**src/rtl/muldiv_sequencer_pkg.sv**
```systemverilog
// Shared definitions for the multiply/divide sequencer and the control unit.
// Holds ALUOP encodings, the FSM state enum and the iteration count.
// Helper functions classify opcodes by kind and operand signedness.
package muldiv_sequencer_pkg;

    localparam logic [4:0] ALUOP_MUL    = 5'b01011;
    localparam logic [4:0] ALUOP_MULH   = 5'b01100;
    localparam logic [4:0] ALUOP_MULHSU = 5'b01101;
    localparam logic [4:0] ALUOP_MULHU  = 5'b01110;
    localparam logic [4:0] ALUOP_DIV    = 5'b01111;
    localparam logic [4:0] ALUOP_DIVU   = 5'b10000;
    localparam logic [4:0] ALUOP_REM    = 5'b10001;
    localparam logic [4:0] ALUOP_REMU   = 5'b10010;

    // One datapath iteration per operand bit
    localparam int unsigned ITER_COUNT = 32;
    localparam int          CNT_W      = $clog2(ITER_COUNT);

    typedef enum logic [1:0] {
        ST_IDLE = 2'd0,
        ST_CALC = 2'd1,
        ST_FIX  = 2'd2,
        ST_DONE = 2'd3
    } state_e;

    // MDU codes occupy one contiguous range
    function automatic logic is_mdu_op(input logic [4:0] op);
        return (op >= ALUOP_MUL) && (op <= ALUOP_REMU);
    endfunction

    function automatic logic is_div_op(input logic [4:0] op);
        return (op >= ALUOP_DIV) && (op <= ALUOP_REMU);
    endfunction

    // rs1 is treated as signed for MULH, MULHSU, DIV and REM
    function automatic logic op1_signed(input logic [4:0] op);
        return (op == ALUOP_MULH) || (op == ALUOP_MULHSU) ||
               (op == ALUOP_DIV)  || (op == ALUOP_REM);
    endfunction

    // rs2 is treated as signed for MULH, DIV and REM
    function automatic logic op2_signed(input logic [4:0] op);
        return (op == ALUOP_MULH) || (op == ALUOP_DIV) || (op == ALUOP_REM);
    endfunction

endpackage

```
**src/rtl/muldiv_iter_core.sv**
```systemverilog
// One iteration of unsigned shift-add multiply or restoring divide on magnitudes.
// Latency: purely combinational; the sequencer registers the outputs each cycle.
// Backpressure: none; the sequencer decides when an iteration is committed.
module muldiv_iter_core (
    input  logic        is_div_i,
    input  logic [31:0] hi_i,
    input  logic [31:0] lo_i,
    input  logic [31:0] b_i,
    output logic [31:0] hi_o,
    output logic [31:0] lo_o
);

    logic [32:0] sum;
    logic [32:0] rem_sh;
    logic        ge;
    logic [31:0] diff;

    // Multiply: {hi,lo} accumulates the product while lo shifts the multiplier out.
    // Divide: {hi,lo} shifts left, hi is the partial remainder, lo collects quotient bits.
    always_comb begin
        sum    = {1'b0, hi_i} + {1'b0, (lo_i[0] ? b_i : 32'd0)};
        rem_sh = {hi_i, lo_i[31]};
        ge     = (rem_sh >= {1'b0, b_i});
        // When ge holds the true difference is below b_i, so 32 bits are exact
        diff   = rem_sh[31:0] - b_i;
        if (is_div_i) begin
            hi_o = ge ? diff : rem_sh[31:0];
            lo_o = {lo_i[30:0], ge};
        end else begin
            hi_o = sum[32:1];
            lo_o = {sum[0], lo_i[31:1]};
        end
    end

endmodule

```
**src/rtl/muldiv_sequencer.sv**
```systemverilog
// Sequences 32-bit RISC-V multiply/divide: latch, 32 bit-serial iterations, sign fix, result.
// Latency: fixed 34 cycles from the accepting edge to the VALID cycle, independent of operands.
// Backpressure: STALL freezes the front end from the issuing cycle until the result is ready.
module muldiv_sequencer
    import muldiv_sequencer_pkg::*;
(
    input  logic        CLK,
    input  logic        RESET_N,
    input  logic        START,
    input  logic [4:0]  ALUOP,
    input  logic [31:0] OPERAND1,
    input  logic [31:0] OPERAND2,
    input  logic        FLUSH,
    output logic [31:0] RESULT,
    output logic        VALID,
    output logic        BUSY,
    output logic        STALL
);

    state_e             state_q, state_d;
    logic [4:0]         op_q, op_d;
    logic [31:0]        a_q, a_d;
    logic [31:0]        b_q, b_d;
    logic [31:0]        bmag_q, bmag_d;
    logic [31:0]        hi_q, hi_d;
    logic [31:0]        lo_q, lo_d;
    logic [31:0]        result_q, result_d;
    logic [CNT_W-1:0]   cnt_q, cnt_d;

    logic               accept;
    logic               last_iter;
    logic               core_is_div;
    logic [31:0]        core_hi, core_lo;
    logic [31:0]        a_mag_in, b_mag_in;
    logic [31:0]        fix_result;

    // FLUSH wins over START; only MDU codes in IDLE are taken
    assign accept      = (state_q == ST_IDLE) && START && !FLUSH && is_mdu_op(ALUOP);
    assign last_iter   = (cnt_q == CNT_W'(ITER_COUNT - 1));
    assign core_is_div = is_div_op(op_q);
    assign RESULT      = result_q;

    muldiv_iter_core u_core (
        .is_div_i (core_is_div),
        .hi_i     (hi_q),
        .lo_i     (lo_q),
        .b_i      (bmag_q),
        .hi_o     (core_hi),
        .lo_o     (core_lo)
    );

    // State register
    always_ff @(posedge CLK or negedge RESET_N) begin
        if (!RESET_N) begin
            state_q <= ST_IDLE;
        end else begin
            state_q <= state_d;
        end
    end

    // Next-state: any FLUSH outside IDLE abandons the operation
    always_comb begin
        state_d = state_q;
        unique case (state_q)
            ST_IDLE: if (accept)         state_d = ST_CALC;
            ST_CALC: if (FLUSH)          state_d = ST_IDLE;
                     else if (last_iter) state_d = ST_FIX;
            ST_FIX:  if (FLUSH)          state_d = ST_IDLE;
                     else                state_d = ST_DONE;
            ST_DONE:                     state_d = ST_IDLE;
            default:                     state_d = ST_IDLE;
        endcase
    end

    // FSM outputs; the IDLE stall term holds the issuing instruction from its first cycle
    always_comb begin
        BUSY  = (state_q != ST_IDLE);
        STALL = (RESET_N && accept) || (state_q == ST_CALC) || (state_q == ST_FIX);
        VALID = (state_q == ST_DONE) && !FLUSH;
    end

    // Operand magnitudes for the unsigned iteration core
    always_comb begin
        a_mag_in = (op1_signed(ALUOP) && OPERAND1[31]) ? -OPERAND1 : OPERAND1;
        b_mag_in = (op2_signed(ALUOP) && OPERAND2[31]) ? -OPERAND2 : OPERAND2;
    end

    // Sign correction, result selection and the divide corner cases
    always_comb begin
        logic        a_neg, b_neg, div_zero, ovf;
        logic [63:0] prod, prod_s;
        logic [31:0] quot_s, rem_s;
        a_neg    = op1_signed(op_q) && a_q[31];
        b_neg    = op2_signed(op_q) && b_q[31];
        div_zero = (b_q == 32'd0);
        ovf      = op2_signed(op_q) && (a_q == 32'h8000_0000) && (b_q == 32'hFFFF_FFFF);
        prod     = {hi_q, lo_q};
        prod_s   = (a_neg ^ b_neg) ? -prod : prod;
        quot_s   = (a_neg ^ b_neg) ? -lo_q : lo_q;
        rem_s    = a_neg ? -hi_q : hi_q;
        fix_result = 32'd0;
        case (op_q)
            ALUOP_MUL:                             fix_result = prod_s[31:0];
            ALUOP_MULH, ALUOP_MULHSU, ALUOP_MULHU: fix_result = prod_s[63:32];
            ALUOP_DIV, ALUOP_DIVU:
                fix_result = div_zero ? 32'hFFFF_FFFF : (ovf ? 32'h8000_0000 : quot_s);
            ALUOP_REM, ALUOP_REMU:
                fix_result = div_zero ? a_q : (ovf ? 32'd0 : rem_s);
            default:                               fix_result = 32'd0;
        endcase
    end

    // Datapath next-state: latch on accept, iterate in CALC, publish leaving FIX
    always_comb begin
        op_d     = op_q;
        a_d      = a_q;
        b_d      = b_q;
        bmag_d   = bmag_q;
        hi_d     = hi_q;
        lo_d     = lo_q;
        cnt_d    = cnt_q;
        result_d = result_q;
        if (accept) begin
            op_d   = ALUOP;
            a_d    = OPERAND1;
            b_d    = OPERAND2;
            bmag_d = b_mag_in;
            hi_d   = 32'd0;
            lo_d   = a_mag_in;
            cnt_d  = '0;
        end else if (state_q == ST_CALC) begin
            hi_d  = core_hi;
            lo_d  = core_lo;
            cnt_d = cnt_q + CNT_W'(1);
        end
        if ((state_q == ST_FIX) && !FLUSH) begin
            result_d = fix_result;
        end
    end

    // Datapath registers
    always_ff @(posedge CLK or negedge RESET_N) begin
        if (!RESET_N) begin
            op_q     <= '0;
            a_q      <= '0;
            b_q      <= '0;
            bmag_q   <= '0;
            hi_q     <= '0;
            lo_q     <= '0;
            cnt_q    <= '0;
            result_q <= '0;
        end else begin
            op_q     <= op_d;
            a_q      <= a_d;
            b_q      <= b_d;
            bmag_q   <= bmag_d;
            hi_q     <= hi_d;
            lo_q     <= lo_d;
            cnt_q    <= cnt_d;
            result_q <= result_d;
        end
    end

endmodule

```
**config.mk**
```make
export PLATFORM = asap7
export DESIGN_NAME = muldiv_sequencer
export DESIGN_NICKNAME = d
export VERILOG_FILES = /design/src/rtl/muldiv_sequencer_pkg.sv /design/src/rtl/muldiv_iter_core.sv /design/src/rtl/muldiv_sequencer.sv
export SDC_FILE = /design/constraint.sdc
export NUM_CORES = 1
export LEC_CHECK = 0
export ABC_CLOCK_PERIOD_IN_PS = 940
export BUFFER_PORTS_ARGS = -buffer_cell BUFx2_ASAP7_75t_R
export CAP_MARGIN = 10
export CORE_MARGIN = 0.75
export CORE_UTILIZATION = 60
export CORNER = BC
export DETAILED_ROUTE_END_ITERATION = 8
export GPL_TIMING_DRIVEN = 0
export PLACE_DENSITY = 0.8
export SETUP_SLACK_MARGIN = 40.0
export SLEW_MARGIN = 20
export SYNTH_ARGS = -nofsm -noshare
export SYNTH_HDL_FRONTEND = slang
export SYNTH_HIERARCHICAL = 1
export SYNTH_MINIMUM_KEEP_SIZE = 0
export SYNTH_SLANG_ARGS = --single-unit
```
**constraint.sdc**
```tcl
# times in ps, capacitances in fF
create_clock -name CLK -period 940 [get_ports CLK]
set_input_delay 94 -clock CLK [delete_from_list [all_inputs] [get_ports CLK]]
set_output_delay 94 -clock CLK [all_outputs]
set_load 10 [all_outputs]
```
**asap7_excerpts/config.mk**
```make
# Excerpt of asap7/config.mk
# A value set with ?= is a default, which the design's own settings replace.
export DONT_USE_CELLS          = *x1p*_ASAP7* *xp*_ASAP7*
export DONT_USE_CELLS          += SDF* ICG*
export IO_PLACER_H             ?= M4
export IO_PLACER_V             ?= M5
export PLACE_DENSITY ?= 0.60
export MIN_ROUTING_LAYER       ?= M2
export MIN_CLK_ROUTING_LAYER   ?= M4
export MAX_ROUTING_LAYER       ?= M7
```
**asap7_excerpts/tech.lef**
```lef
# Excerpt of asap7/lef/asap7_tech_1x_201209.lef
LAYER M1
  TYPE ROUTING ;
  DIRECTION VERTICAL ;
  PITCH 0.036 ;
  WIDTH 0.018 ;
END M1
LAYER M2
  TYPE ROUTING ;
  DIRECTION HORIZONTAL ;
  WIDTH 0.018 ;
  PITCH 0.045 0.036 ;
END M2
LAYER M3
  TYPE ROUTING ;
  DIRECTION VERTICAL ;
  PITCH 0.036 ;
  WIDTH 0.018 ;
END M3
LAYER M4
  TYPE ROUTING ;
  DIRECTION HORIZONTAL ;
  PITCH 0.048 ;
  WIDTH 0.024 ;
END M4
LAYER M5
  TYPE ROUTING ;
  DIRECTION VERTICAL ;
  PITCH 0.048 ;
  WIDTH 0.024 ;
END M5
LAYER M6
  TYPE ROUTING ;
  DIRECTION HORIZONTAL ;
  PITCH 0.064 ;
  WIDTH 0.032 ;
END M6
LAYER M7
  TYPE ROUTING ;
  DIRECTION VERTICAL ;
  PITCH 0.064 ;
  WIDTH 0.032 ;
  TYPE ROUTING ;
  DIRECTION VERTICAL ;
END M7
# Excerpt of asap7/lef/asap7sc7p5t_28_R_1x_220121a.lef
SITE asap7sc7p5t
  CLASS CORE ;
  SIZE 0.054 BY 0.270 ;
END asap7sc7p5t
```
**asap7_excerpts/setRC.tcl**
```tcl
# Excerpt of asap7/setRC.tcl
# Resistance in kohm and capacitance in fF, per um of wire. Final timing uses extracted values instead.
set_layer_rc -layer M2 -resistance 4.62311E-02 -capacitance 1.84542E-01
set_layer_rc -layer M3 -resistance 3.63251E-02 -capacitance 1.53955E-01
set_layer_rc -layer M4 -resistance 2.03083E-02 -capacitance 1.89434E-01
set_layer_rc -layer M5 -resistance 1.93005E-02 -capacitance 1.71593E-01
set_layer_rc -layer M6 -resistance 1.18619E-02 -capacitance 1.76146E-01
set_layer_rc -layer M7 -resistance 1.25311E-02 -capacitance 1.47030E-01
set_wire_rc -signal -resistance 3.23151E-02 -capacitance 1.73323E-01
set_wire_rc -clock -resistance 5.13971E-02 -capacitance 1.44549E-01
```
**asap7_excerpts/cells.lib**
```liberty
/* An excerpt, not the whole library; the values are those that the flow read. Cells: for some kinds
   of gate, the type with the most instances after synthesis of run 1. It also covers part of the
   worst setup path after layout of run 1. Some of that path's arcs have their delay table, with
   only the index points near the path's slews and loads. Of an arc's conditions, only those that
   set its delay on the path are kept. Units and nominal conditions, the same in each file, are
   given once. Everything else is left out. */
/* asap7/lib/NLDM/asap7sc7p5t_AO_RVT_FF_nldm_211120.lib.gz */
library (asap7sc7p5t_AO_RVT_FF_nldm_211120) {
  delay_model : table_lookup;
  capacitive_load_unit (1,ff);
  leakage_power_unit : "1pW";
  time_unit : "1ps";
  voltage_unit : "1V";
  nom_temperature : 0;
  nom_voltage : 0.77;
  operating_conditions (PVT_0P77V_0C) {
    process : 1;
    temperature : 0;
    voltage : 0.77;
  }
  cell (AO21x1_ASAP7_75t_R) {
    area : 0.08748;
    leakage_power () {
      value : 82.0151;
    }
    pin (Y) {
      direction : output;
      function : "(A1 * A2) + (B)";
    }
    pin (A1) {
      direction : input;
      capacitance : 0.620008;
      rise_capacitance : 0.620008;
      fall_capacitance : 0.611597;
    }
    pin (A2) {
      direction : input;
      capacitance : 0.634173;
      rise_capacitance : 0.634173;
      fall_capacitance : 0.634001;
    }
    pin (B) {
      direction : input;
      capacitance : 0.634463;
      rise_capacitance : 0.626818;
      fall_capacitance : 0.634463;
    }
  }
}
/* asap7/lib/NLDM/asap7sc7p5t_INVBUF_RVT_FF_nldm_220122.lib.gz */
library (asap7sc7p5t_INVBUF_RVT_FF_nldm_211120) {
  cell (INVx1_ASAP7_75t_R) {
    area : 0.04374;
    leakage_power () {
      value : 32.6162;
    }
    pin (Y) {
      direction : output;
      function : "!A";
    }
    pin (A) {
      direction : input;
      capacitance : 0.683716;
      rise_capacitance : 0.683678;
      fall_capacitance : 0.683716;
    }
  }
}
/* asap7/lib/NLDM/asap7sc7p5t_OA_RVT_FF_nldm_211120.lib.gz */
library (asap7sc7p5t_OA_RVT_FF_nldm_211120) {
  lu_table_template (delay_template_7x7_x1) {
    variable_1 : input_net_transition;
    variable_2 : total_output_net_capacitance;
  }
  cell (OA211x2_ASAP7_75t_R) {
    area : 0.11664;
    pin (Y) {
      direction : output;
      function : "(A1 * B * C) + (A2 * B * C)";
      timing () {
        related_pin : "A2";
        timing_sense : positive_unate;
        timing_type : combinational;
        cell_fall (delay_template_7x7_x1) {
          index_1 ("5, 10");
          index_2 ("1.44, 2.88, 5.76");
          values ( \
            "22.2619, 25.0591, 29.6048", \
            "23.5575, 26.3436, 30.8953" \
          );
        }
      }
    }
    pin (A1) {
      direction : input;
      capacitance : 0.541166;
      rise_capacitance : 0.536639;
      fall_capacitance : 0.541166;
    }
    pin (A2) {
      direction : input;
      capacitance : 0.570419;
      rise_capacitance : 0.570067;
      fall_capacitance : 0.570419;
    }
    pin (B) {
      direction : input;
      capacitance : 0.437017;
      rise_capacitance : 0.437017;
      fall_capacitance : 0.430291;
    }
    pin (C) {
      direction : input;
      capacitance : 0.447261;
      rise_capacitance : 0.447261;
      fall_capacitance : 0.439142;
    }
  }
}
/* asap7/lib/NLDM/asap7sc7p5t_SIMPLE_RVT_FF_nldm_211120.lib.gz */
library (asap7sc7p5t_SIMPLE_RVT_FF_nldm_250407) {
  lu_table_template (delay_template_7x7) {
    variable_1 : input_net_transition;
    variable_2 : total_output_net_capacitance;
  }
  cell (AND2x2_ASAP7_75t_R) {
    area : 0.08748;
    cell_leakage_power : 91.3895;
    leakage_power () {
      value : 91.3895;
    }
    pin (Y) {
      direction : output;
      function : "(A * B)";
    }
    pin (A) {
      direction : input;
      capacitance : 0.565527;
      rise_capacitance : 0.565527;
      fall_capacitance : 0.554236;
    }
    pin (B) {
      direction : input;
      capacitance : 0.577011;
      rise_capacitance : 0.576139;
      fall_capacitance : 0.577011;
    }
  }
  cell (AND3x1_ASAP7_75t_R) {
    area : 0.08748;
    pin (Y) {
      direction : output;
      function : "(A * B * C)";
      timing () {
        related_pin : "C";
        timing_sense : positive_unate;
        timing_type : combinational;
        cell_fall (delay_template_7x7) {
          index_1 ("10, 20");
          index_2 ("1.44, 2.88, 5.76");
          values ( \
            "15.0537, 18.5917, 25.3606", \
            "17.9579, 21.5274, 28.2997" \
          );
        }
      }
    }
    pin (A) {
      direction : input;
      capacitance : 0.653322;
      rise_capacitance : 0.652422;
      fall_capacitance : 0.653322;
    }
    pin (B) {
      direction : input;
      capacitance : 0.612447;
      rise_capacitance : 0.612447;
      fall_capacitance : 0.601276;
    }
    pin (C) {
      direction : input;
      capacitance : 0.645417;
      rise_capacitance : 0.645417;
      fall_capacitance : 0.633478;
    }
  }
  cell (FAx1_ASAP7_75t_R) {
    area : 0.20412;
    pin (CON) {
      direction : output;
      function : "(!A * !B) + (!A * !CI) + (!B * !CI)";
      timing () {
        related_pin : "CI";
        timing_sense : negative_unate;
        timing_type : combinational;
        when : "(A * !B)";
        cell_fall (delay_template_7x7) {
          index_1 ("20, 40, 80");
          index_2 ("2.88, 5.76, 11.52");
          values ( \
            "24.4997, 36.3204, 59.7828", \
            "30.4684, 42.4802, 65.9482", \
            "38.8998, 53.9053, 78.3794" \
          );
        }
      }
    }
    pin (SN) {
      direction : output;
      function : "(A * B * !CI) + (A * !B * CI) + (!A * B * CI) + (!A * !B * !CI)";
    }
    pin (A) {
      direction : input;
      capacitance : 2.04328;
      rise_capacitance : 2.04328;
      fall_capacitance : 2.0414;
    }
    pin (B) {
      direction : input;
      capacitance : 2.24198;
      rise_capacitance : 2.23871;
      fall_capacitance : 2.24198;
    }
    pin (CI) {
      direction : input;
      capacitance : 1.65129;
      rise_capacitance : 1.64904;
      fall_capacitance : 1.65129;
    }
  }
  cell (NAND2x1_ASAP7_75t_R) {
    area : 0.08748;
    pin (Y) {
      direction : output;
      function : "(!A) + (!B)";
      timing () {
        related_pin : "A";
        timing_sense : negative_unate;
        timing_type : combinational;
        cell_rise (delay_template_7x7) {
          index_1 ("20, 40, 80");
          index_2 ("1.44, 2.88");
          values ( \
            "14.6909, 18.764", \
            "19.5726, 24.8797", \
            "26.6672, 33.6571" \
          );
        }
      }
    }
    pin (A) {
      direction : input;
      capacitance : 1.07898;
      rise_capacitance : 1.07898;
      fall_capacitance : 1.04531;
    }
    pin (B) {
      direction : input;
      capacitance : 1.08055;
      rise_capacitance : 1.07894;
      fall_capacitance : 1.08055;
    }
  }
  cell (XNOR2x2_ASAP7_75t_R) {
    area : 0.16038;
    cell_leakage_power : 154.365;
    leakage_power () {
      value : 154.365;
    }
    pin (Y) {
      direction : output;
      function : "(A * B) + (!A * !B)";
    }
    pin (A) {
      direction : input;
      capacitance : 1.08224;
      rise_capacitance : 1.07583;
      fall_capacitance : 1.08224;
    }
    pin (B) {
      direction : input;
      capacitance : 1.01434;
      rise_capacitance : 1.01434;
      fall_capacitance : 0.918217;
    }
  }
}
/* asap7/lib/NLDM/asap7sc7p5t_SEQ_RVT_FF_nldm_220123.lib */
library (asap7sc7p5t_SEQ_RVT_FF_nldm_220123) {
  cell (DFFASRHQNx1_ASAP7_75t_R) {
    area : 0.37908;
    leakage_power () {
      value : 190.671;
    }
    pin (QN) {
      direction : output;
      function : "IQN";
    }
    pin (CLK) {
      direction : input;
      capacitance : 0.503152;
      rise_capacitance : 0.503152;
      fall_capacitance : 0.502958;
    }
    pin (D) {
      direction : input;
      capacitance : 0.623429;
      rise_capacitance : 0.623429;
      fall_capacitance : 0.620511;
    }
    pin (RESETN) {
      direction : input;
      capacitance : 0.802909;
      rise_capacitance : 0.802909;
      fall_capacitance : 0.800303;
    }
    pin (SETN) {
      direction : input;
      capacitance : 1.16446;
      rise_capacitance : 1.16211;
      fall_capacitance : 1.16446;
    }
    ff (IQN,IQNN) {
      clear : "!SETN";
      clocked_on : "CLK";
      next_state : "!D";
      preset : "!RESETN";
    }
  }
}
```
======== Word-level counts from Yosys, hierarchy flattened ========
Index checks and enable logic that the tools add are counted.
operators by class
  add/subtract/negate cells ............... 8
  magnitude comparators ................... 5
  equality and inequality tests ........... 20
  multiplexer cells ....................... 25
  bitwise logic cells ..................... 1
  reductions and logical operators ........ 35
operators with widths
  cell                                                                   number
  32-bit 2-to-1 mux                                                      16
  32-bit negation                                                        4
  32-bit one-hot mux with 4 select lines                                 1
  32-bit == test, second input constant                                  2
  64-bit 2-to-1 mux                                                      1
  64-bit negation                                                        1
  5-bit by 4-bit == test with 1-bit output, second input constant        8
  32-bit by 32-bit adder with 33-bit output                              1
  33-bit by 32-bit >= comparator with 1-bit output                       1
  32-bit logical NOT                                                     1
  32-bit subtractor                                                      1
  5-bit == test, second input constant                                   5
  1-bit logical AND                                                      14
  1-bit logical OR                                                       12
  5-bit by 4-bit >= comparator with 1-bit output, second input constant  2
  5-bit <= comparator, second input constant                             2
  5-bit 2-to-1 mux                                                       2
  2-bit 2-to-1 mux                                                       4
  2-bit one-hot mux with 4 select lines                                  1
  5-bit by 1-bit adder with 5-bit output, second input constant          1
  2-bit == test, second input constant                                   2
  2-bit nonzero test                                                     2
  2-bit OR reduction                                                     2
  3-bit inequality test, second input constant                           1
  7 further kinds                                                        7
word-level totals
  flip-flop bits (word level) ............. 204
  input port bits ......................... 73
  word-level logic and storage cells ...... 103

======== Depth between registers and ports, before layout ========
Gate-level depths: netlist of run 1.
  word-level depth ........................ 10
  mapped depth ............................ 19

======== Modules after synthesis ========
Netlist of run 1, hierarchy kept.
modules (own cells, without submodules)
  module            instances  cells each  area each (um^2)
  muldiv_sequencer  1          1574        209.427
  muldiv_iter_core  1          911         97.496

======== Worst setup path after synthesis of run 1 ========
Ideal clock, no wire load.
  path type ............................... reg-to-reg
  start ................................... register lo_q[0]
  end ..................................... register hi_q[29]
  setup time .............................. 5.2 ps
  data arrival time ....................... 476.8 ps
  required time ........................... 934.8 ps
  slack ................................... 458.0 ps
  stages on the path, launching flop included .. 20
  clock period less this slack ............ 482.0 ps
  cells stage by stage .................... DFFASRHQNx1 > INVx1 > BUFx2 > BUFx2 > BUFx2 > BUFx2 > BUFx2 > NAND2x1 > FAx1 > MAJx2 > AO222x2 > AND3x1 > OA211x2 > AO21x1 > AO21x1 > AO21x1 > AND2x2 > OA211x2 > OR5x1 > OA21x2
between the ends
  cells in the longest elaborated chain, start to end .. 5
ends and longest elaborated chain
  what                                       line                     source
  from (decl)                                muldiv_sequencer.sv:26   logic [31:0] lo_q, lo_d;
  from (signal assigned)                     muldiv_sequencer.sv:158  lo_q <= lo_d;
  32-bit 2-to-1 mux                          muldiv_iter_core.sv:21   sum = {1'b0, hi_i} + {1'b0, (lo_i[0] ? b_i : 32'd0)};
  32-bit by 32-bit adder with 33-bit output  muldiv_iter_core.sv:21
  32-bit 2-to-1 mux                          muldiv_iter_core.sv:26   if (is_div_i) begin
  via core_hi[29]                            muldiv_sequencer.sv:33   logic [31:0] core_hi, core_lo;
  32-bit 2-to-1 mux                          muldiv_sequencer.sv:131  end else if (state_q == ST_CALC) begin
  32-bit 2-to-1 mux                          muldiv_sequencer.sv:123  if (accept) begin
  to (signal assigned)                       muldiv_sequencer.sv:157  hi_q <= hi_d;
  to (decl)                                  muldiv_sequencer.sv:25   logic [31:0] hi_q, hi_d;
The timed path passes the listed nets, and every way through them passes these cells. The select of a mux whose other input is x is not followed.
A chain may end at the register's enable or synchronous reset.

======== Worst setup path in the final report of run 1 ========
Same ends and word-level chain as after synthesis.

======== Cells and area after synthesis of run 1, for the excerpt's cell types ========
instances and area
  cell type                      number  area (um^2)
  AO21x1                         291     25.457
  INVx1                          242     10.585
  AND2x2                         231     20.208
  XNOR2x2                        221     35.444
  DFFASRHQNx1                    203     76.953
  NAND2x1                        110     9.623
  AND3x1                         99      8.661
  OA211x2                        71      8.281
  FAx1                           2       0.408
  types not in the excerpt (38)  1015    111.304
  total                          2485    306.924

======== Worst setup path after layout of run 1, arc by arc ========
With extracted wires. A load is pins plus wire; the timer also models wire resistance, so a delay can differ from the table's value at that load.
start of the path
  path type ............................... reg-to-reg
  clock arrival at the launching flip-flop .. 61.8 ps
arcs
  cell type    timing arc  edge in and out  input wire delay (ps)  slew at the input (ps)  fanout  load (fF)  cell delay (ps)  arrival at the output (ps)
  DFFASRHQNx1  CLK -> QN   rise -> rise     0.0                    13.1                    5       7.38       61.8             123.5
  INVx1        A -> Y      rise -> fall     0.7                    56.1                    5       5.31       28.4             152.6
  BUFx2        A -> Y      fall -> fall     1.4                    39.9                    10      8.30       31.2             185.1
  BUFx2        A -> Y      fall -> fall     2.4                    27.2                    10      10.03      30.3             217.8
  BUFx2        A -> Y      fall -> fall     2.2                    30.7                    10      9.34       30.3             250.2
  BUFx2        A -> Y      fall -> fall     0.7                    28.7                    10      8.40       29.1             280.0
  BUFx2        A -> Y      fall -> fall     0.6                    25.7                    10      12.60      30.8             311.4
  NAND2x1      A -> Y      fall -> rise     6.9                    43.0                    1       1.70       21.1             339.4
  FAx1         CI -> CON   rise -> fall     0.1                    23.0                    4       4.12       30.3             369.8
  MAJx2        C -> Y      fall -> fall     0.5                    49.4                    1       0.82       27.4             397.7
  AO222x2      C2 -> Y     fall -> fall     0.1                    7.6                     2       2.06       30.9             428.7
  AND3x1       C -> Y      fall -> fall     0.3                    13.1                    4       4.39       22.5             451.4
  OA211x2      A1 -> Y     fall -> fall     1.2                    25.7                    3       3.75       30.5             483.1
  AO21x1       A1 -> Y     fall -> fall     0.9                    18.0                    3       3.09       24.4             508.4
  AO21x1       A1 -> Y     fall -> fall     0.4                    19.0                    4       4.26       27.1             535.9
  AO21x1       A1 -> Y     fall -> fall     1.2                    25.9                    3       3.41       26.7             563.8
  AND2x2       B -> Y      fall -> fall     1.1                    21.5                    2       2.27       20.3             585.2
  OA211x2      A2 -> Y     fall -> fall     0.1                    9.6                     1       0.76       22.1             607.5
  OR5x1        C -> Y      fall -> fall     0.1                    9.6                     1       1.15       32.4             640.0
  OA21x2       A1 -> Y     fall -> fall     0.2                    13.7                    1       0.68       17.5             657.7
at the end point
  data arrival time ....................... 657.8 ps
  required time ........................... 998.8 ps
  slack ................................... 341.1 ps

==> flow_summary.ini, run 1 <==
[outcome]
status = complete, no violations

[yosys]
yosys.area.top_type = DFFASRHQNx1
ys_warn_count = 33
yosysTopAreaCellShare = 0.251
ys_top_cells_by_count = 291 x AO21x1, 242 x INVx1, 231 x AND2x2
yosysMostFrequentCell = AO21x1
async_reset_ff_frac = 1.00
ys.flop_type = DFFASRHQNx1
syn_area_um2 = 307
yosysUniqueCellTypes = 47
ys_top_cells_by_area = DFFASRHQNx1 25%, XNOR2x2 12%, AO21x1 8.3%, AND2x2 6.6%, OA21x2 4.4%
avgSynthCellArea_um2 = 0.124
synth_cells = 2485
ys_ff_latch = 203
synth_seq_area_share = 0.251

[setup_path]
reg2reg_to = hi_q[29]
path_class = register to register
critPathLaunchType = register
critPathMaxFanout = 10
cp-end-kind = register
reg2reg_depth = 19
timing.rr.start = lo_q[0]
required_ps = 999
crit_arrival_ps = 658
r2r_setup_slack_ps = 341

[worst_hold_path]
hold_path.class = primary input to asynchronous set/reset pin

[placement]
gp_congestion = 0.707
dp_cells = 2962
io_buffers = 106
dp_hpwl_mm = 7.33

[layout]
syn2layout_area_growth_pct = 8.94
instances_no_fill = 2983
multiInputGateArea_um2 = 207
fin_util = 0.661
seqCellArea_um2 = 77.0
layout-drive-gt1-share = 0.399
fillers = 2720
antenna_cells = 0
nets = 2886

[clock_tree]
cts_made_buffers = 13
cts_root_buffer = BUFx8
clock_latency_ps = 68
cts_resized = 0
cts_sinks = 203
postCtsHoldBufs = 0
clk_path_buf_depth = 3
postCtsSetupBuffers = 0
cts_tree = done
h-tree-depth = 1
clkSlewWorstSetupHoldPaths_ps = 14

[global_route]
grt-ovfl-total = 0
grt_pass1_wl_mm = 13.0
grt_usage = 0.179
grt_max_degree = 66
grt_pass1_vias = 22900

[power_and_ir_drop]
leakage_uw = 0.202
clock_power_share = 0.080
switching_share = 0.437
p_per_area_nw_per_um2 = 9570
seqPwrFrac = 0.184
combPwrFrac = 0.736
p_int_uw = 1800
peakVddDrop_mv = 4.91
switchingPower_uw = 1400

[floorplan]
start_util = 0.607
die_y_um = 24.1
dieArea_um2 = 582
rows = 83
die_w_um = 24.1
coreArea_um2 = 506
io_pins = 108

[drt]
drc_errors = 0
routedWlPerCell_um = 2.98
routed_wirelength_mm = 8.89
ant_nets = 0
drt_iter0_drc = 723
first_pass_iters = 4
vias = 26300
via_per_inst = 8.81

[timing]
slew_viol_final = 0
finalHoldViolations = 0
finalSetupViolations = 0
skew_ps = 8.93
rsz0062_at_grt = no
max_freq_mhz = 1670
fin_crit_sh = 0.637
layout_min_cycle_time_ps = 599
tightest_slew_ps = 162
tns_ps = 0
slew_headroom = 0.494

[flow_run]
drv_cap = 0
[power by group through the flow]
stage | clock network (uW) | registers, uW | logic (uW)
finish | 257 | 588 | 2360
global route | 266 | 591 | 2410
CTS | 256 | 583 | 2320
detailed placement | 0 | 590 | 2320
global placement | 0 | 590 | 2290
floorplan | 0 | 559 | 2040
[cells by family after synthesis]
group	Yosys count	synth area share
AND/OR/NAND/NOR	807	0.242
AO/OA/AOI/OAI	762	0.277
buffers and inverters	412	0.0758
XOR/XNOR	263	0.138
flip-flops	203	0.251
adder cells (fa/ha/maj)	37	0.0163
other	1	0.000143
[per-layer routing]
metal	track usage	wire [um]	up-vias
M3	0.367	4270	2728
M4	0.0778	1620	325
M2	0.400	2690	14000
M6	0	72	0
M1	-	-	9174
M5	0.0268	236	40
M7	0	0	-
[worst max-delay path by stage]
stage | start | slack [ps] | to | depth (start not counted)
final | lo_q[0] | 341 | hi_q[29] | 19
after global routing | lo_q[0] | 337 | hi_q[29] | 19
after CTS | lo_q[0] | 356 | hi_q[29] | 19
after detailed placement | lo_q[0] | 359 | hi_q[29] | 19
after global placement | lo_q[0] | 367 | hi_q[29] | 19
after floorplan | lo_q[0] | 458 | hi_q[29] | 19
[final cells by class]
cell class / instances / area share
Multi-Input combinational cell: 1869 / 0.618
Clock buffer: 15 / 0.0124
Tie cell: 203 / 0.0266
Clock inverter: 6 / 0.00270
Tap cell: 166 / 0.0145
Timing Repair Buffer: 109 / 0.0261
Sequential cell: 203 / 0.230
Buffer: 170 / 0.0379
Inverter: 242 / 0.0317
[worst max-delay path: stages, from the launching register on]
cell and delay (ps):
DFFASRHQNx1 62, INVx1 28, BUFx2 31, BUFx2 30
BUFx2 30, BUFx2 29, BUFx2 31, NAND2x1 21
FAx1 30, MAJx2 27, AO222x2 31, AND3x1 22
OA211x2 31, AO21x1 24, AO21x1 27, AO21x1 27
AND2x2 20, OA211x2 22, OR5x1 32, OA21x2 18
[flip-flops by register name, summed over array words and instances (netlist names)]
signal and flops:
RESULT 32, b_q 31, state_q 2, a_q 32, hi_q 32, bmag_q 32, op_q 5, cnt_q 5
lo_q 32
[per-stage QoR]
step	total power, uW	cell area (um^2)	worst slack (ps)	hold WS [ps]
after floorplan	2600	316	458	37.2
after global placement	2880	328	367	38.6
after detailed placement	2910	329	359	38.9
after CTS	3160	334	356	30.5
after global routing	3270	334	337	29.0
final	3200	334	341	29.3
[cells in the final DEF, fill, tap and decap left out, types with 99 or more instances in the layout]
cell and count:
AO21x1 291, BUFx2 265, INVx1 242, AND2x2 231, XNOR2x2 221, DFFASRHQNx1 203, TIEHIx1 203, OA21x2 133
NAND2x1 110, AND3x1 99
Note: power is estimated with default switching activity, not from simulation.
==> inputs of run 2 (changes only) <==
--- a/config.mk
+++ b/config.mk
@@ -5,15 +5,16 @@
 export SDC_FILE = /design/constraint.sdc
 export NUM_CORES = 1
 export LEC_CHECK = 0
-export ABC_CLOCK_PERIOD_IN_PS = 940
+export ABC_AREA = 1
+export ABC_CLOCK_PERIOD_IN_PS = 530
 export BUFFER_PORTS_ARGS = -buffer_cell BUFx2_ASAP7_75t_R
 export CAP_MARGIN = 10
 export CORE_MARGIN = 0.75
-export CORE_UTILIZATION = 60
+export CORE_UTILIZATION = 58
 export CORNER = BC
 export DETAILED_ROUTE_END_ITERATION = 8
 export GPL_TIMING_DRIVEN = 0
-export PLACE_DENSITY = 0.8
+export PLACE_DENSITY = 0.81
 export SETUP_SLACK_MARGIN = 40.0
 export SLEW_MARGIN = 20
 export SYNTH_ARGS = -nofsm -noshare
==> constraint.sdc (replaced) <==
# times in ps, capacitances in fF
create_clock -name CLK -period 530 [get_ports CLK]
set_input_delay 53 -clock CLK [delete_from_list [all_inputs] [get_ports CLK]]
set_output_delay 53 -clock CLK [all_outputs]
set_load 10 [all_outputs]
==> run 2 against run 1 <==
  * Via count grew 18%
  * Cell area is 22% higher
  * Core utilization shrank 3.1 points
  * Combinational power grew to 2.7 times the previous value
  * Largest cell class unchanged
  * Largest power group unchanged
==> flow_summary.ini, run 2 <==
[global_route]
grt_usage = 0.174
grt-ovfl-total = 0
grt_pass1_wl_mm = 15.6
grt_pass1_vias = 26500
grt_max_degree = 73

[power_and_ir_drop]
leakage_uw = 0.233
switchingPower_uw = 4510
p_per_area_nw_per_um2 = 20100
p_int_uw = 3680
seqPwrFrac = 0.159
combPwrFrac = 0.787
peakVddDrop_mv = 5.97
switching_share = 0.551
clock_power_share = 0.054

[placement]
gp_congestion = 0.660
dp_cells = 3980
dp_hpwl_mm = 9.09
io_buffers = 107

[flow_run]
drv_cap = 0

[yosys]
ys_top_cells_by_count = 550 x NOR2x1, 539 x NAND2x1, 479 x INVx1
avgSynthCellArea_um2 = 0.110
synth_cells = 3432
ys.flop_type = DFFASRHQNx1
synth_seq_area_share = 0.204
ys_warn_count = 33
yosysUniqueCellTypes = 41
yosysMostFrequentCell = NOR2x1
syn_area_um2 = 378
yosys.area.top_type = DFFASRHQNx1
async_reset_ff_frac = 1.00
ys_ff_latch = 203
yosysTopAreaCellShare = 0.204
ys_top_cells_by_area = DFFASRHQNx1 20%, NOR2x1 13%, NAND2x1 12%, AOI21x1 8.9%, OAI21x1 8.5%

[layout]
antenna_cells = 0
final_common_cell = NOR2x1
fin_util = 0.630
fillers = 3723
nets = 3835
instances_no_fill = 4000
layout-drive-gt1-share = 0.197
layout_common_cells = 550 x NOR2x1, 539 x NAND2x1, 479 x INVx1
syn2layout_area_growth_pct = 7.77

[timing]
slew_headroom = 0.570
finalHoldViolations = 0
finalSetupViolations = 0
slew_viol_final = 0
hold_ws_ps = 3.81
tightest_slew_ps = 138
layout_min_cycle_time_ps = 419
fin_crit_sh = 0.791
rsz0062_at_grt = no
max_freq_mhz = 2390
skew_ps = 6.23
tns_ps = 0

[clock_tree]
h-tree-depth = 1
cts_root_buffer = BUFx8
cts_tree = done
postCtsSetupBuffers = 0
cts_made_buffers = 13
cts_sinks = 203
clkSlewWorstSetupHoldPaths_ps = 16
clock_latency_ps = 64
cts_resized = 0
clk_path_buf_depth = 3

[drt]
first_pass_iters = 5
drc_errors = 0
routedWlPerCell_um = 2.70
ant_nets = 0
via_per_inst = 7.78
vias = 31100
routed_wirelength_mm = 10.8
drt_iter0_drc = 559

[setup_path]
path_class = register to output port
required_ps = 477
reg2reg_to = hi_q[29]
crit_arrival_ps = 366
setup.worst_path.start = state_q[1]
timing.rr.start = lo_q[0]
critPathMaxFanout = 10
reg2reg_depth = 17
r2r_setup_slack_ps = 145
critPathLaunchType = register
cp-end-kind = output port

[worst_hold_path]
hold_path.class = primary input to register
holdCritStartpoint = OPERAND2[17]
holdPathStages = 2
hold_path_end = b_q[17]

[floorplan]
io_pins = 108
rows = 94
start_util = 0.584
die_y_um = 27.0
die_w_um = 27.0
dieArea_um2 = 730
coreArea_um2 = 647

[outcome]
status = complete, no violations
-- run 2: changes by cell type after synthesis, moves of 70 or more --
cell,change
OAI21x1,+232
AOI21x1,+257
XNOR2x2,-197
NOR2x1,+456
OR3x1,-70
INVx1,+237
OA21x2,-91
NAND2x1,+429
XOR2x2,+119
-- run 2: kinds of logic (layout without fill, tap and decap cells) --
| logic type | Yosys count | count (layout) | synth area share |
|---|---|---|---|
| AOI/OAI and AO/OA | 916 | 916 | 0.266 |
| xor gates and xnor gates | 182 | 182 | 0.0773 |
| adders and majority gates | 6 | 6 | 0.00247 |
| buffers and inverters | 643 | 773 | 0.0918 |
| DFF | 203 | 203 | 0.204 |
| other | 1 | 203 | 0.000116 |
| and+or+nand+nor | 1481 | 1481 | 0.359 |
-- run 2: metal layers --
metal	vias up	wire, um	global-route usage
M2	16700	3520	0.418
M4	180	1900	0.0559
M7	-	0	0
M6	0	3	0
M3	2888	5120	0.350
M1	11400	-	-
M5	2	248	0.0263
-- run 2: metrics by stage --
stage,setup slack [ps],cell area (um^2),power (uW)
CTS,118,407,8090
detailed placement,154,402,7640
floorplan,209,387,6780
global placement,58.3,401,7600
finish,111,407,8190
global route,105,407,8390
-- run 2: cell type report --
type | count | area, um^2 | share of cell area
clock inverter | 4 | 0.569 | 0.00140
tap | 236 | 6.88 | 0.0169
inverter | 487 | 21.4 | 0.0526
clock buffer | 15 | 4.20 | 0.0103
tie | 203 | 8.88 | 0.0218
buffer | 156 | 13.3 | 0.0326
timing repair buffer | 111 | 8.88 | 0.0218
sequential | 203 | 77.0 | 0.189
multi-input combinational | 2585 | 266 | 0.654
-- run 2: worst max path at each step --
stage               end  cells past startpoint  slack (ps)
3_5_place_dp   hi_q[29]                     17         154
2_1_floorplan  hi_q[29]                     17         209
3_3_place_gp      STALL                      3          58
4_1_cts           STALL                     10         118
5_1_grt           STALL                     10         105
6_report          STALL                     10         111
-- run 2: timing repair --
| action | in CTS | in global routing |
|---|---|---|
| hold buffers | 1 | 0 |
| endpoints found under the hold margin | 1 | 0 |
| setup endpoints to repair | 0 | 0 |
-- run 2: power by group through the flow --
| stage | Clock (uW) | Combinational [uW] | Sequential [uW] |
|---|---|---|---|
| after global placement | 0 | 6290 | 1310 |
| after detailed placement | 0 | 6340 | 1310 |
| after global routing | 460 | 6620 | 1310 |
| after CTS | 443 | 6350 | 1290 |
| after floorplan | 0 | 5540 | 1250 |
| final | 445 | 6440 | 1300 |
-- run 2: worst max-delay path: stages, from the launching register on --
cell         delay, ps
DFFASRHQNx1         39
BUFx2               26
AND2x2              24
AND3x1              13
NAND2x1             21
NOR2x2              25
BUFx2               30
BUFx2               31
BUFx2               33
AO21x1              22
BUFx2               26
==> inputs of run 3 (changes only) <==
--- a/config.mk
+++ b/config.mk
@@ -6,15 +6,15 @@
 export NUM_CORES = 1
 export LEC_CHECK = 0
 export ABC_AREA = 1
-export ABC_CLOCK_PERIOD_IN_PS = 530
+export ABC_CLOCK_PERIOD_IN_PS = 427
 export BUFFER_PORTS_ARGS = -buffer_cell BUFx2_ASAP7_75t_R
 export CAP_MARGIN = 10
 export CORE_MARGIN = 0.75
-export CORE_UTILIZATION = 58
+export CORE_UTILIZATION = 60
 export CORNER = BC
 export DETAILED_ROUTE_END_ITERATION = 8
 export GPL_TIMING_DRIVEN = 0
-export PLACE_DENSITY = 0.81
+export PLACE_DENSITY = 0.8
 export SETUP_SLACK_MARGIN = 40.0
 export SLEW_MARGIN = 20
 export SYNTH_ARGS = -nofsm -noshare
==> constraint.sdc (replaced) <==
# times in ps, capacitances in fF
create_clock -name CLK -period 427 [get_ports CLK]
set_input_delay 42.7 -clock CLK [delete_from_list [all_inputs] [get_ports CLK]]
set_output_delay 42.7 -clock CLK [all_outputs]
set_load 10 [all_outputs]
==> run 3 against run 2 <==
  * Via count increased by 1.2%
  * Clock skew rose by 0.95 ps
  * Sequential power increased by 25%
  * Cell count about the same
  * Sequential cell count unchanged
  * Global-route usage grew 0.86 points
  * Worst setup slack worse by 64 ps
  * Largest cell class unchanged
  * Largest power group unchanged
==> flow_summary.ini, run 3 (synthesis results as in run 2) <==
[clock_tree]
clock_latency_ps = 66
cts_sinks = 203
cts_root_buffer = BUFx8
clk_path_buf_depth = 3
clkSlewWorstSetupHoldPaths_ps = 16
h-tree-depth = 1
cts_tree = done
cts_made_buffers = 13

[global_route]
grt_usage = 0.183
grt_pass1_wl_mm = 15.8
grt_max_degree = 74
grt-ovfl-total = 0
grt_pass1_vias = 26900

[timing]
hold_ws_ps = 1.76
tightest_slew_ps = 189
slew_headroom = 0.408
max_freq_mhz = 2630
layout_min_cycle_time_ps = 380
tns_ps = 0
finalSetupViolations = 0
finalHoldViolations = 0
rsz0062_at_grt = no
fin_crit_sh = 0.890
skew_ps = 7.18
slew_viol_final = 0

[drt]
routed_wirelength_mm = 10.9
drc_errors = 0
routedWlPerCell_um = 2.73
via_per_inst = 7.87
vias = 31500
drt_iter0_drc = 613
first_pass_iters = 4
ant_nets = 0

[power_and_ir_drop]
clock_power_share = 0.055
switchingPower_uw = 5610
leakage_uw = 0.235
p_int_uw = 4580
combPwrFrac = 0.786
peakVddDrop_mv = 8.02
switching_share = 0.551
p_per_area_nw_per_um2 = 24900
seqPwrFrac = 0.159

[floorplan]
rows = 92
dieArea_um2 = 707
coreArea_um2 = 622
die_w_um = 26.6
io_pins = 108
die_y_um = 26.6
start_util = 0.607

[setup_path]
timing.rr.start = hi_q[0]
slowest_stage = DFFASRHQNx1
path_buf_inv = 5
crit_top_cell = BUFx2
crit_chain = BUFx2 > AND2x2 > AND3x1 > NAND2x1 > NOR2x2 > BUFx2 > BUFx3 > BUFx3 > AO21x1 > BUFx2
critPathMaxFanout = 10
required_ps = 384
path_class = register to output port
crit_arrival_ps = 338
cp_slowest_stage_delay_ps = 40
cp_top_family = buffers and inverters
critPathLaunchType = register
cp-end-kind = output port
setup.worst_path.start = state_q[0]

[worst_hold_path]
hold_path.class = primary input to asynchronous set/reset pin

[placement]
io_buffers = 107
dp_cells = 3928
dpl_cell_area_um2 = 401
dp_hpwl_mm = 9.09
gp_congestion = 0.677

[layout]
antenna_cells = 0
layout_common_cells = 550 x NOR2x1, 539 x NAND2x1, 479 x INVx1
nets = 3886
instances_no_fill = 4001
fin_area_um2 = 410
syn2layout_area_growth_pct = 8.41
fillers = 3604
final_common_cell = NOR2x1
layout-drive-gt1-share = 0.209

[flow_run]
drv_cap = 0

[outcome]
status = complete, no violations
## run 3: timing repair
| action | in CTS | in global routing |
|---|---|---|
| setup endpoints to repair | 1 | 2 |
| pin swaps | 0 | 0 |
| hold endpoints to repair | 84 | 0 |
| hold buffers | 50 | 0 |
| cloned | 0 | 0 |
| gates resized for setup | 1 | 1 |
| setup buffers | 1 | 1 |
## run 3: worst reg2reg max path: stages (launching register included)
cell         delay, ps
DFFASRHQNx1         39
BUFx2               27
INVx1               31
BUFx2               33
INVx2               18
NOR2x1              12
NOR2x1              10
AOI21x1             14
AOI21x1             20
OAI21x1             17
NAND2x1             14
NAND2x1             14
AOI21x1             20
BUFx6f              21
BUFx12f             19
NOR2x1              17
OAI21x1             14
AO32x1              20
## run 3: stage by stage
step | setup slack (ps) | total power (uW) | util
global route | 40.3 | 10400 | 0.658
CTS | 44.0 | 10100 | 0.658
global placement | -22.1 | 9440 | 0.643
finish | 46.8 | 10200 | 0.658
detailed placement | 54.2 | 9490 | 0.644
floorplan | 106 | 8420 | -
## run 3: final timing paths
path	cells past startpoint	slack, ps	endpoint
setup / recovery	10	47	STALL
hold / removal	3	2	RESULT[20]
setup reg to reg	17	52	hi_q[12]
hold reg to reg	1	44	a_q[25]
max in group asynchronous	4	307	b_q[9]
min in group CLK	3	2	a_q[22]
## run 3: power groups by stage
stage	Clock [uW]	Sequential (uW)	Combinational, uW
2_1_floorplan	0	1550	6870
3_3_place_gp	0	1630	7810
3_5_place_dp	0	1630	7860
4_1_cts	563	1610	7890
5_1_grt	583	1630	8230
6_report	565	1620	8000
## run 3: area by class of cell
cell class / instances / area, um^2 / area share
plain buffers: 156 / 13.3 / 0.0325
clock buffers: 17 / 4.29 / 0.0105
repair buffers: 162 / 12.6 / 0.0308
flip-flops and latches: 203 / 77.0 / 0.188
tie cells: 203 / 8.88 / 0.0217
well taps: 184 / 5.37 / 0.0131
clock inverters: 4 / 0.656 / 0.00160
inverters: 487 / 21.4 / 0.0523
multi-input cells: 2585 / 266 / 0.650
## run 3: layer usage
layer	part of all wire	global-route usage	wire [um]
M7	0.000092	0	1
M4	0.17	0.0605	1850
M3	0.47	0.367	5160
M5	0.024	0.0259	260
M6	0.0015	0	16
M2	0.33	0.439	3620
